## config.mk

```make
export PLATFORM = asap7
export DESIGN_NAME = uart_debug_ctrl_flat
export DESIGN_NICKNAME = d
export VERILOG_FILES = /design/src/rtl/uart_debug_ctrl_if.sv /design/src/rtl/uart_debug_ctrl.sv /design/src/flat_wrapper.sv
export SDC_FILE = /design/constraint.sdc
export NUM_CORES = 1
export LEC_CHECK = 0
export BUFFER_PORTS_ARGS = -buffer_cell BUFx2_ASAP7_75t_R
export CORE_MARGIN = 1
export CORE_UTILIZATION = 60
export CORNER = TC
export DETAILED_ROUTE_END_ITERATION = 8
export GPL_ROUTABILITY_DRIVEN = 0
export GPL_TIMING_DRIVEN = 0
export PLACE_DENSITY_LB_ADDON = 0.15
export SKIP_LAST_GASP = 1
export SYNTH_ARGS = -nofsm -noshare
export SYNTH_HDL_FRONTEND = slang
export SYNTH_SLANG_ARGS = --single-unit
```

## constraint.sdc

```tcl
# times in ps, capacitances in fF
create_clock -name clk -period 700 [get_ports clk]
set_clock_uncertainty 15 [all_clocks]
set_input_delay 140 -clock clk [delete_from_list [all_inputs] [get_ports clk]]
set_output_delay 140 -clock clk [all_outputs]
set_load 3 [all_outputs]
```

## src/rtl/uart_debug_ctrl_if.sv

```systemverilog
// Signal bundle between uart_debug_ctrl and its surroundings: UART RX/TX FIFO
// handshakes plus the pipeline run/step/dump controls.
interface uart_debug_ctrl_if #(
    parameter int AW = 5
);
    logic          rx_empty;
    logic [7:0]    r_data;
    logic          rd_uart;
    logic          tx_full;
    logic [7:0]    w_data;
    logic          wr_uart;
    logic          halt;
    logic          run_en;
    logic          step;
    logic [31:0]   pc_in;
    logic [AW-1:0] dump_addr;
    logic [31:0]   dump_data;

    modport master (
        input  rx_empty, r_data, tx_full, halt, pc_in, dump_data,
        output rd_uart, w_data, wr_uart, run_en, step, dump_addr
    );

    modport slave (
        output rx_empty, r_data, tx_full, halt, pc_in, dump_data,
        input  rd_uart, w_data, wr_uart, run_en, step, dump_addr
    );
endinterface

```

## src/rtl/uart_debug_ctrl.sv

```systemverilog
// Serial debug command engine: pops 'c'/'s'/'d' from the RX FIFO, runs/steps/dumps
// the pipeline and returns 32-bit words LSB first. Optional echo: UART_DBG_ECHO_EN.
module uart_debug_ctrl #(
    parameter int         NWORDS   = 32,
    parameter int         AW       = 5,
    parameter logic [7:0] CMD_RUN  = 8'h63,
    parameter logic [7:0] CMD_STEP = 8'h73,
    parameter logic [7:0] CMD_DUMP = 8'h64
) (
    input logic               clk,
    input logic               rst,
    uart_debug_ctrl_if.master bus
);

`ifdef UART_DBG_ECHO_EN
    typedef enum logic [2:0] {IDLE, DECODE, ECHO, RUN, STEP, LOAD, SEND} state_t;
`else
    typedef enum logic [2:0] {IDLE, DECODE, RUN, STEP, LOAD, SEND} state_t;
`endif

    state_t        state, state_nxt, target;
    logic [7:0]    cmd;
    logic [31:0]   cyc_cnt;
    logic [31:0]   shift;
    logic [31:0]   load_word;
    logic [1:0]    byte_idx;
    logic [AW-1:0] dump_addr;
    logic          last_word;
    logic          dispatch;
    logic          word_done;
    logic          rd_uart_c, wr_uart_c, run_en_c, step_c;
    logic [7:0]    w_data_c;

    assign last_word = (dump_addr == AW'(NWORDS - 1));

    always_comb begin
        case (cmd)
            CMD_RUN:  load_word = cyc_cnt;
            CMD_STEP: load_word = bus.pc_in;
            default:  load_word = bus.dump_data;
        endcase
    end

    always_comb begin
        case (cmd)
            CMD_RUN:  target = RUN;
            CMD_STEP: target = STEP;
            CMD_DUMP: target = LOAD;
            default:  target = IDLE;
        endcase
    end

    always_comb begin
        state_nxt = state;
        rd_uart_c = 1'b0;
        wr_uart_c = 1'b0;
        w_data_c  = 8'h00;
        run_en_c  = 1'b0;
        step_c    = 1'b0;
        dispatch  = 1'b0;
        word_done = 1'b0;
        case (state)
            // Pop is gated by rst so no byte leaves the FIFO while it cannot be latched
            IDLE: begin
                if (rst && !bus.rx_empty) begin
                    rd_uart_c = 1'b1;
                    state_nxt = DECODE;
                end
            end
            DECODE: begin
`ifdef UART_DBG_ECHO_EN
                state_nxt = ECHO;
`else
                dispatch  = 1'b1;
                state_nxt = target;
`endif
            end
`ifdef UART_DBG_ECHO_EN
            ECHO: begin
                if (!bus.tx_full) begin
                    wr_uart_c = 1'b1;
                    w_data_c  = cmd;
                    dispatch  = 1'b1;
                    state_nxt = target;
                end
            end
`endif
            RUN: begin
                if (bus.halt) state_nxt = LOAD;
                else          run_en_c  = 1'b1;
            end
            STEP: begin
                step_c    = 1'b1;
                state_nxt = LOAD;
            end
            LOAD: state_nxt = SEND;
            SEND: begin
                if (!bus.tx_full) begin
                    wr_uart_c = 1'b1;
                    w_data_c  = shift[7:0];
                    if (byte_idx == 2'd3) begin
                        word_done = 1'b1;
                        state_nxt = (cmd == CMD_DUMP && !last_word) ? LOAD : IDLE;
                    end
                end
            end
            default: state_nxt = IDLE;
        endcase
    end

    always_ff @(posedge clk or negedge rst) begin
        if (!rst) begin
            state     <= IDLE;
            cmd       <= 8'h00;
            cyc_cnt   <= 32'h0;
            shift     <= 32'h0;
            byte_idx  <= 2'd0;
            dump_addr <= '0;
        end else begin
            state <= state_nxt;
            if (rd_uart_c) cmd <= bus.r_data;
            if (dispatch && cmd == CMD_RUN) cyc_cnt <= 32'h0;
            else if (run_en_c)              cyc_cnt <= cyc_cnt + 32'd1;
            // dump_addr advances at the end of a word so it is settled through the next LOAD
            if (dispatch && cmd == CMD_DUMP)       dump_addr <= '0;
            else if (word_done && cmd == CMD_DUMP) dump_addr <= last_word ? '0 : dump_addr + 1'b1;
            if (state == LOAD) begin
                shift    <= load_word;
                byte_idx <= 2'd0;
            end else if (state == SEND && wr_uart_c) begin
                shift    <= {8'h00, shift[31:8]};
                byte_idx <= byte_idx + 2'd1;
            end
        end
    end

    assign bus.rd_uart   = rd_uart_c;
    assign bus.wr_uart   = wr_uart_c;
    assign bus.w_data    = w_data_c;
    assign bus.run_en    = run_en_c;
    assign bus.step      = step_c;
    assign bus.dump_addr = dump_addr;

endmodule

```

## src/flat_wrapper.sv

```systemverilog
// flat-port wrapper written by rule: the top's interface ports become plain ports
module uart_debug_ctrl_flat 
#(
    parameter int         NWORDS   = 32,
    parameter int         AW       = 5,
    parameter logic [7:0] CMD_RUN  = 8'h63,
    parameter logic [7:0] CMD_STEP = 8'h73,
    parameter logic [7:0] CMD_DUMP = 8'h64
)
  (clk, rst, bus_rx_empty, bus_r_data, bus_tx_full, bus_halt, bus_pc_in, bus_dump_data, bus_rd_uart, bus_w_data, bus_wr_uart, bus_run_en, bus_step, bus_dump_addr);
  uart_debug_ctrl_if #(.AW(AW)) bus_i ();
  input logic clk;
  input logic rst;
  input wire logic [$bits(bus_i.rx_empty)-1:0] bus_rx_empty;
  input wire logic [$bits(bus_i.r_data)-1:0] bus_r_data;
  input wire logic [$bits(bus_i.tx_full)-1:0] bus_tx_full;
  input wire logic [$bits(bus_i.halt)-1:0] bus_halt;
  input wire logic [$bits(bus_i.pc_in)-1:0] bus_pc_in;
  input wire logic [$bits(bus_i.dump_data)-1:0] bus_dump_data;
  output wire logic [$bits(bus_i.rd_uart)-1:0] bus_rd_uart;
  output wire logic [$bits(bus_i.w_data)-1:0] bus_w_data;
  output wire logic [$bits(bus_i.wr_uart)-1:0] bus_wr_uart;
  output wire logic [$bits(bus_i.run_en)-1:0] bus_run_en;
  output wire logic [$bits(bus_i.step)-1:0] bus_step;
  output wire logic [$bits(bus_i.dump_addr)-1:0] bus_dump_addr;
  assign bus_i.rx_empty = bus_rx_empty;
  assign bus_i.r_data = bus_r_data;
  assign bus_i.tx_full = bus_tx_full;
  assign bus_i.halt = bus_halt;
  assign bus_i.pc_in = bus_pc_in;
  assign bus_i.dump_data = bus_dump_data;
  assign bus_rd_uart = bus_i.rd_uart;
  assign bus_w_data = bus_i.w_data;
  assign bus_wr_uart = bus_i.wr_uart;
  assign bus_run_en = bus_i.run_en;
  assign bus_step = bus_i.step;
  assign bus_dump_addr = bus_i.dump_addr;
  uart_debug_ctrl #(.NWORDS(NWORDS), .AW(AW), .CMD_RUN(CMD_RUN), .CMD_STEP(CMD_STEP), .CMD_DUMP(CMD_DUMP)) u_core (.clk(clk), .rst(rst), .bus(bus_i));
endmodule
```

# == Word level (Yosys, flattened, before mapping) ==
# Index checks and enable logic that the tools add are counted.
# word_totals
ff_bits,82
in_bits,77
out_inout_bits,17
word_cells,66
# op_classes
add_sub_neg,3
eq_ne,14
mux,30
reduce_logical,13
# ops
operator,count
two-way mux 32 bit,4
one-hot mux 32 bit (2 select lines),1
adder 32 x 1 -> 32 bit (second input constant),1
== test 8 x 7 -> 1 bit (second input constant),3
one-hot mux 3 bit (6 select lines),1
two-way mux 8 bit,2
two-way mux 3 bit,5
two-way mux 5 bit,3
two-way mux 1 bit,11
one-hot mux 3 bit (3 select lines),1
== test 3 x 2 -> 1 bit (second input constant),2
== test 3 bit (second input constant),2
logical AND 1 bit,6
nonzero test 2 bit,3
adder 5 x 1 -> 5 bit (second input constant),1
== test 5 bit (second input constant),1
two-way mux 2 bit,2
inequality test 2 x 1 -> 1 bit (second input constant),2
inequality test 2 bit (second input constant),2
AND reduction 4 bit,1
== test 3 x 1 -> 1 bit (second input constant),1
logical NOT 3 bit,1
adder 2 x 1 -> 2 bit (second input constant),1
== test 2 bit (second input constant),1
logical NOT 1 bit,2

# == Logic depth before layout (Yosys ltp) ==
# Gate-level depths: netlist of the first run.
# depth
word_depth,7
depth_mapped,9
depth_no_buf,6

# == Worst setup path after synthesis of the first run ==
# Ideal clock, no wire load.
# synth_path
kind,input port to output port
startpoint,input bus_tx_full
endpoint,output bus_w_data[0]
arrival_time_ps,307.3
t_required_ps,545.0
setup_slack_ps,237.7
stages,5
path_buffers,3
path_cell_list,OR4x1 -> BUFx3 -> BUFx2 -> BUFx2 -> NOR2x1
# synth_via
elab_chain_cells,2
# synth_lines
item,line,rtl
"start, declared",flat_wrapper.sv:16,input wire logic [$bits(bus_i.tx_full)-1:0] bus_tx_full;
two-way mux 8 bit,uart_debug_ctrl.sv:98,if (!bus.tx_full) begin
two-way mux 8 bit,uart_debug_ctrl.sv:62,case (state)
"end, declared",flat_wrapper.sv:21,output wire logic [$bits(bus_i.w_data)-1:0] bus_w_data;
# No other way between the ends.

# == Final worst setup path of the first run ==
# layout_path
startpoint,input rst
endpoint,output bus_rd_uart
# layout_via
elab_chain_cells,3
# layout_lines
item,line,rtl
"start, declared",flat_wrapper.sv:13,input logic rst;
logical AND 1 bit,uart_debug_ctrl.sv:65,if (rst && !bus.rx_empty) begin
two-way mux 1 bit,uart_debug_ctrl.sv:65,
two-way mux 1 bit,uart_debug_ctrl.sv:62,
"end, declared",flat_wrapper.sv:20,output wire logic [$bits(bus_i.rd_uart)-1:0] bus_rd_uart;
# No other way between the ends.

==> results of run 1 <==
where the power goes:
| group | switching [uW] | internal (uW) |
|---|---|---|
| sequential | 36.5 | 159 |
| clock | 47.3 | 41.9 |
| combinational | 54.0 | 72.5 |
stage by stage:
stage	area (um^2)	hold slack, ps	total power [uW]	worst slack, ps
final	87.3	56.1	411	170
after CTS	87.3	55.5	412	174
after detailed placement	85.5	55.7	325	175
after global routing	87.3	56.6	426	159
after floorplan	75.9	53.9	300	238
after global placement	85.0	56.0	321	66.5
cell families after synthesis:
| logic type | after synthesis |
|---|---|
| AO/OA/AOI/OAI | 121 |
| AND/OR/NAND/NOR | 192 |
| flip-flops | 82 |
| XOR/XNOR | 22 |
| buffers and inverters | 93 |
| other | 1 |
layer usage:
metal,share of wire,up-vias
M5,0.061,0
M7,0,-
M4,0.13,103
M6,0,0
M1,-,2101
M3,0.50,519
M2,0.31,3074
worst max-delay path: stages:
cell and delay (ps):
BUFx3 56, AND5x1 84, BUFx2 48, BUFx2 31
worst min-delay path by stage:
stage	slack [ps]	end
floorplan	54	u_core.shift[24]
global placement	56	u_core.shift[25]
detailed placement	56	u_core.shift[26]
CTS	55	u_core.shift[26]
global route	57	u_core.shift[26]
finish	56	u_core.shift[26]
sequential cells by signal (all words and copies together) (netlist names):
name,count
u_core.bus.dump_addr,5
u_core.cyc_cnt,32
u_core.shift,32
u_core.state,3
u_core.byte_idx,2
u_core.cmd,8
synthesized netlist by cell type (all sizes together), types with 4 or more instances:
master and instances:
DFFASRHQN 82, INV 58, AND2 55, AO21 40, BUF 35, OR4 27
AO221 26, XNOR2 22, NOR2 21, AND3 20, NAND2 19, OR3 19
OAI21 17, OAI22 16, OR5 15, OA211 12, OR2 7, AOI221 6
AND4 5, AND5 4
area by class of cell:
cell class | instances | area, um^2 | share of cell area
plain buffers | 35 | 2.60 | 0.0297
flip-flops and latches | 82 | 31.1 | 0.356
clock buffers | 13 | 1.55 | 0.0177
inverters | 58 | 2.54 | 0.0291
tie cells | 82 | 3.59 | 0.0411
repair buffers | 94 | 7.23 | 0.0829
multi-input cells | 335 | 36.1 | 0.414
clock inverters | 3 | 0.248 | 0.00284
well taps | 80 | 2.33 | 0.0267
==> results.md, run 1 <==
- Nets: 774
- Final period utilization: 0.758
- GRT M2 Usage: 0.274
- Post-synthesis xor/xnor area fraction: 0.0494
- Mapped Avg Cell Area: about 0.14 um^2
- Dominant cell type by area after synthesis: DFFASRHQNx1
- Post-synthesis sequential area ratio: 0.429
- M4 wire len: 206 um
- Synthesized area: 72.4 um^2
- Via density per instance: 7.41
- Layout cell share with drive strength beyond 1: 0.345
- CP endpoint kind: output pin
- Diodes inserted: 0
- WL M3: 824 um
- Top FF cell, synth: DFFASRHQNx1
- Setup TNS Final: 0 ps
- Synth top area share: 0.429
- Total grt overflow: 0
- Final Hold Fails: 0
- Max Fclk: 1890 MHz
- Area Growth Syn to Fin: 20.6%
- Hold_sp: u_core.shift[26]
- WP data required: 545 ps
- R2r endpoint: u_core.cyc_cnt[21]
- Detailed Place HPWL: ~1300 um
- Compound-Gate Fraction of Synth Area: 0.203
- Clock transition at path regs: between 20 and 30 ps
- R2R cell count: 6
- Adder-cell share of the synthesized area: 0
- #FFs+latches synth: 82
- Critical path class: primary input to output pin
- Pre-Repair DR Iteration Count: 4
- TritonCTS clock tree: done
- Drt first-iter violations: 292
- Post-CTS Setup Bufs: 0
- DRC Markers: 0
- Grt peak-use layer: M2
- # port buffers: 93
- Inst Count DP: 766
- Io pins: 94
- Vias in the first global route: 5409
- Root Driver: BUFx4
- Die height: 13.0 um
- Main combinational cell family by area after synthesis: simple AND/OR/NAND/NOR gates
- Worst slew pin tran: 127 ps
- Minimum clock period: 530 ps
- Unique cell type count in the Yosys netlist: 26
- Synth async-reset ratio: 1.00
- Slew Viols, Final: 0
- P per Cell Area: 4710 nW/um^2
- Die W: 13.0 um
- Reg-to-reg startpoint: u_core.cyc_cnt[2]
- Maximum clock path buffer count: 2
- Initial Util: 0.614
- Core area: 118 um^2
- Cell row count: 40
- CTS sink count: 82
- Grt M3 use: 0.247
- R2r setup slk: 324 ps
- Post-Synthesis Cells: 511
- M4 usage: 0.0261
- Skew-Pair Late Insertion Delay: 64 ps
- Simple-gate share of the synthesized area: 0.246
- Filler instances: 672
- Yosys warnings: 1
- VDD IR max: approximately 3.2 mV
- Crit path DAT: 375 ps
- Total GRT Usage: 0.121
- Most frequent cells in the layout: BUFx2, DFFASRHQNx1, TIEHIx1
- Total number of vias: 5797
- Routed len/inst: 2.10 um
- Final setup violation count: 0
- Die footprint: 169 um^2
- H-tree levels: 3
- Slew margin rel.: 0.604
- Post-route ant nets: 0
- RSZ-0062 raised after global routing: false
- First-pass GRT wire length: between 2000 and 3000 um
- Critical path launch point type: primary input
- Most common cell after layout, fill and taps aside: BUFx2
- CP endpoint: bus_rd_uart
- Wl on M2: ~500 um
- Max Cap Viol: 0
- Num CTS Buffers: 9
- CP Max Fanout: 39
- WL final: 1640 um
- Hold Path Stages: 2
- Layout Cells excl Fill: 782
- Synth area leaders: DFFASRHQNx1, AND2x2, AO221x1, AO21x1, XNOR2x2
- Leak Pwr: between 0.06 and 0.07 uW
- CP Launch Point: rst
- Cts repair resizes: 0
- Worst hold path class: flop to flop
- Hold-fix buffers, CTS: 0
- Largest net degree at the start of global routing: 47
- Util after Layout: 0.741
- Status: finished clean
(Power assumes the default switching activity.)
==> run 2: changes to the inputs <==
Settings changed: CORE_UTILIZATION 60 to 58.
Clock period 700 ps to 520 ps, I/O delays scaled along.
==> results.md, run 2 (synthesized netlist as in run 1, its figures left out) <==
- Status: finished clean (unchanged)
- Drt first-iter violations: 228 (was 292)
- Hold-fix buffers, CTS: 0 (unchanged)
- Worst hold path class: primary input to async pin (was flop to flop)
- R2r endpoint: u_core.cyc_cnt[21] (unchanged)
- Final setup violation count: 0 (unchanged)
- Critical path class: primary input to output pin (unchanged)
- CTS sink count: 82 (unchanged)
- Slew Viols, Final: 0 (unchanged)
- Leak Pwr: 0.0614 uW (was 0.0618 uW)
- Power, Total: 540 uW (was 411 uW)
- R2R cell count: 6 (unchanged)
- CP Max Fanout: 46 (was 39)
- Clock transition at path regs: 26 ps (was 25 ps)
- Core area: 123 um^2 (was 118 um^2)
- Io pins: 94 (unchanged)
- Nets: 774 (unchanged)
- Slew margin rel.: 0.644 (was 0.604)
- VDD IR max: 3.69 mV (was 3.21 mV)
- Via density per instance: 7.42 (was 7.41)
- P per Cell Area: 6200 nW/um^2 (was 4710 nW/um^2)
- Biggest regs: u_core.cyc_cnt: 32 flops, u_core.shift: 32 flops, u_core.cmd: 8 flops (unchanged)
- Total GRT Usage: 0.118 (was 0.121)
- WL final: 1650 um (was 1640 um)
- CP endpoint kind: output pin (unchanged)
- WP data required: 401 ps (was 545 ps)
- Maximum clock path buffer count: 2 (unchanged)
- R2r setup slk: 141 ps (was 324 ps)
- M4 usage: 0.0232 (was 0.0261)
- Area Growth Syn to Fin: 20.3% (was 20.6%)
- Cts repair resizes: 0 (unchanged)
- TritonCTS clock tree: done (unchanged)
- Diodes inserted: 0 (unchanged)
- Filler instances: 662 (was 672)
- Routed len/inst: 2.11 um (was 2.10 um)
- Die W: 13.2 um (was 13.0 um)
- Most frequent cells in the layout: BUFx2, DFFASRHQNx1, TIEHIx1 (unchanged)
- Grt M3 use: 0.234 (was 0.247)
- H-tree levels: 3 (unchanged)
- Total grt overflow: 0 (unchanged)
- Detailed Place HPWL: 1330 um (was 1320 um)
- Critical path launch point type: primary input (unchanged)
- CP Launch Point: rst (unchanged)
- Grt peak-use layer: M2 (unchanged)
- Layout Cells excl Fill: 784 (was 782)
- Largest net degree at the start of global routing: 47 (unchanged)
- Final Hold Fails: 0 (unchanged)
- Final period utilization: 0.983
- DRC Markers: 0 (unchanged)
- Cell row count: 41 (was 40)
- Die height: 13.2 um (was 13.0 um)
- Crit path DAT: 392 ps (was 375 ps)
- Layout cell share with drive strength beyond 1: 0.345 (unchanged)
- Die footprint: 173 um^2 (was 169 um^2)
- # port buffers: 93 (unchanged)
- Worst slew pin tran: 114 ps (was 127 ps)
- Max Cap Viol: 0 (unchanged)
- Post-route ant nets: 0 (unchanged)
- RSZ-0062 raised after global routing: false (unchanged)
- Reg-to-reg startpoint: u_core.cyc_cnt[2] (unchanged)
- Pre-Repair DR Iteration Count: 4 (unchanged)
- Root Driver: BUFx4 (unchanged)
- Hold_ws: 31.6 ps (was 56.1 ps)
- Most common cell after layout, fill and taps aside: BUFx2 (unchanged)
- Post-CTS Setup Bufs: 0 (unchanged)
- Vias in the first global route: 5484 (was 5409)
- Total number of vias: 5818 (was 5797)
- Minimum clock period: about 510 ps
- GRT M2 Usage: 0.263 (was 0.274)
- First-pass GRT wire length: 2630 um (was 2590 um)
- Inst Count DP: 768 (was 766)
- Num CTS Buffers: 9 (unchanged)
- Initial Util: 0.588 (was 0.614)
- Max Fclk: 1960 MHz
- Skew-Pair Late Insertion Delay: 65 ps (was 64 ps)
## run 2: worst max-delay path, stage by stage
cell	delay (ps)
BUFx4	45
BUFx24	51
AND5x1	77
BUFx2	48
BUFx2	31
## run 2: per-layer routing
metal	part of all wire	wire length, um
M2	0.33	547
M3	0.49	813
M4	0.11	181
M5	0.067	111
M6	0	0
M7	0	0
## run 2: final cells by class
class	count	area, um^2	area share
Multi-Input combinational cell	335	36.1	0.415
Inverter	58	2.54	0.0291
Clock buffer	10	0.991	0.0114
Tap cell	82	2.39	0.0275
Timing Repair Buffer	94	7.25	0.0832
Sequential cell	82	31.1	0.357
Tie cell	82	3.59	0.0412
Buffer	35	2.60	0.0298
Clock inverter	6	0.510	0.00586
## run 2: worst max path at each step
| stage | endpoint | slack [ps] | cells past startpoint |
|---|---|---|---|
| floorplan | bus_w_data[0] | 130 | 5 |
| global placement | bus_rd_uart | -45 | 4 |
| detailed placement | bus_rd_uart | 20 | 5 |
| CTS | bus_rd_uart | 18 | 5 |
| global route | bus_rd_uart | 5 | 5 |
| finish | bus_rd_uart | 9 | 5 |
## run 2: per-stage QoR
stage	TNS [ps]	utilization	area, um^2	setup slack [ps]
2_1_floorplan	0	-	75.9	130
3_3_place_gp	-45.2	0.691	85.1	-45.2
3_5_place_dp	0	0.695	85.5	19.6
4_1_cts	0	0.707	87.0	17.5
5_1_grt	0	0.707	87.1	5.24
6_report	0	0.707	87.1	8.94
## run 2: power by group
| part | leakage [uW] | internal, uW | switching, uW |
|---|---|---|---|
| Combinational | 0.0469 | 97.6 | 72.7 |
| Clock | 0.00173 | 38.6 | 67.6 |
| Sequential | 0.0128 | 214 | 49.3 |
| Total | 0.0614 | 350 | 190 |
==> run 3: changes to the inputs <==
Settings changed: BUFFER_PORTS_ARGS -buffer_cell BUFx2_ASAP7_75t_R to -buffer_cell BUFx4_ASAP7_75t_R.
==> results.md, run 3 (synthesized netlist as in run 1, its figures left out) <==
- R2r endpoint: u_core.cyc_cnt[15] (was u_core.cyc_cnt[21])
- Vias in the first global route: 5347 (was 5484)
- DRC Markers: 0 (unchanged)
- Io pins: 94 (unchanged)
- Slew Viols, Final: 0 (unchanged)
- Minimum clock period: 487 ps (was 511 ps)
- Routed len/inst: 2.15 um (was 2.11 um)
- Via density per instance: 7.40 (was 7.42)
- Largest net degree at the start of global routing: 85 (was 47)
- Layout cell share with drive strength beyond 1: 0.344 (was 0.345)
- TritonCTS clock tree: done (unchanged)
- CP endpoint kind: output pin (unchanged)
- Status: finished clean (unchanged)
- Worst hold path class: primary input to flop (was primary input to async pin)
- Reg-to-reg startpoint: u_core.cyc_cnt[2] (unchanged)
- Die W: 13.2 um (unchanged)
- R2r setup slk: 139 ps (was 141 ps)
- Area Growth Syn to Fin: 24.0% (was 20.3%)
- CP endpoint: bus_w_data[1] (was bus_rd_uart)
- RSZ-0062 raised after global routing: false (unchanged)
- Worst slew pin tran: 200 ps (was 114 ps)
- R2R cell count: 6 (unchanged)
- Pre-Repair DR Iteration Count: 4 (unchanged)
- CP Max Fanout: 10 (was 46)
- Maximum clock path buffer count: 2 (unchanged)
- VDD IR max: 4.58 mV (was 3.69 mV)
- Nets: 773 (was 774)
- Inst Count DP: 767 (was 768)
- Core area: 123 um^2 (unchanged)
- Total GRT Usage: 0.119 (was 0.118)
- Total grt overflow: 0 (unchanged)
- Die footprint: 173 um^2 (unchanged)
- Max Cap Viol: 0 (unchanged)
- Wl on M2: 554 um (was 547 um)
- Cell row count: 41 (unchanged)
- Biggest regs: u_core.cyc_cnt: 32 flops, u_core.shift: 32 flops, u_core.cmd: 8 flops (unchanged)
- Layout Cells excl Fill: 783 (was 784)
- P per Cell Area: 6330 nW/um^2 (was 6200 nW/um^2)
- H-tree levels: 3 (unchanged)
- Final period utilization: 0.937 (was 0.983)
- WL final: 1680 um (was 1650 um)
- First-pass GRT wire length: 2660 um (was 2630 um)
- Setup TNS Final: 0 ps (unchanged)
- Total number of vias: 5794 (was 5818)
- Max Fclk: 2050 MHz (was 1960 MHz)
- CP Launch Point: u_core.state[1] (was rst)
- Diodes inserted: 0 (unchanged)
- Power, Total: 568 uW (was 540 uW)
- Initial Util: 0.588 (unchanged)
- Filler instances: 632 (was 662)
- Critical path launch point type: flop (was primary input)
- CTS sink count: 82 (unchanged)
- Root Driver: BUFx4 (unchanged)
- Crit path DAT: 368 ps (was 392 ps)
- Slew margin rel.: 0.376 (was 0.644)
- Final Hold Fails: 0 (unchanged)
- Post-route ant nets: 0 (unchanged)
- Skew-Pair Late Insertion Delay: 66 ps (was 65 ps)
- # port buffers: 93 (unchanged)
- Num CTS Buffers: 9 (unchanged)
- Drt first-iter violations: 198 (was 228)
- WP data required: 401 ps (about the same)
- Most common cell after layout, fill and taps aside: BUFx4 (was BUFx2)
- Detailed Place HPWL: 1330 um (about the same)
- Die height: 13.2 um (unchanged)
- Most frequent cells in the layout: BUFx4, DFFASRHQNx1, TIEHIx1 (was BUFx2, DFFASRHQNx1, TIEHIx1)
- M4 wire len: 185 um (was 181 um)
- WL M3: 838 um (was 813 um)
- Final setup violation count: 0 (unchanged)
- Clock transition at path regs: 24 ps (was 26 ps)
- Critical path class: flop to output pin (was primary input to output pin)
- Leak Pwr: 0.0669 uW (was 0.0614 uW)
- Util after Layout: 0.729 (was 0.707)
==> run 3: changes by cell type in the layout (fill, tap and decap cells not counted), sizes merged <==
cell  before  now
BUF      139  142
INV       64   60
==> run 3: report_power, final <==
group / internal [uW] / switching, uW / leakage (uW)
logic: 102 / 72.9 / 0.0516
clock network: 63.9 / 63.9 / 0.00246
registers: 214 / 50.3 / 0.0128
==> run 3: through the flow <==
stage / cell area [um^2] / setup slack [ps] / hold WS (ps)
2_1_floorplan: 75.9 / 130 / 53.9
3_3_place_gp: 87.8 / 23.7 / 56.6
3_5_place_dp: 87.8 / 21.6 / 56.5
4_1_cts: 89.7 / 20.6 / 47.9
5_1_grt: 89.8 / 18.3 / 45.2
6_report: 89.8 / 32.7 / 49.9
==> run 3: timing repair <==
action                     CTS  global route
setup endpoints to repair    0             1
hold buffers                 0             0
gates resized for setup      0             1
setup buffers                0             0
==> run 3: cell type report <==
cell class,count,area (um^2),share of cell area
Buffer,35,2.60,0.0289
Clock buffer,14,1.75,0.0195
Clock inverter,2,0.190,0.00211
Inverter,58,2.54,0.0283
Multi-Input combinational cell,335,36.1,0.402
Sequential cell,82,31.1,0.346
Tap cell,82,2.39,0.0266
Tie cell,82,3.59,0.0400
Timing Repair Buffer,93,9.51,0.106
==> run 3: worst max-delay path, stage by stage, from the launching register on <==
cell and delay (ps):
DFFASRHQNx1 57, BUFx3 27, INVx1 20, OR4x1 39
BUFx3 28, BUFx2 38, BUFx2 46, NOR2x1 16
BUFx4 29
==> run 3: worst min path at each step <==
| stage | start | to | slack, ps | cells after the start |
|---|---|---|---|---|
| finish | bus_r_data[3] | u_core.cmd[3] | 50 | 2 |
| CTS | bus_r_data[4] | u_core.cmd[4] | 48 | 2 |
| global route | bus_r_data[4] | u_core.cmd[4] | 45 | 2 |
| floorplan | u_core.shift[24] | u_core.shift[24] | 54 | 2 |
| detailed placement | u_core.shift[25] | u_core.shift[25] | 57 | 2 |
| global placement | u_core.shift[27] | u_core.shift[27] | 57 | 2 |
==> run 3: routing by layer <==
| layer | global-route usage | vias up | part of all wire |
|---|---|---|---|
| M7 | 0 | - | 0 |
| M6 | 0 | 0 | 0 |
| M5 | 0.0561 | 0 | 0.062 |
| M4 | 0.0227 | 91 | 0.11 |
| M3 | 0.236 | 472 | 0.50 |
| M2 | 0.274 | 3132 | 0.33 |
| M1 | - | 2099 | - |
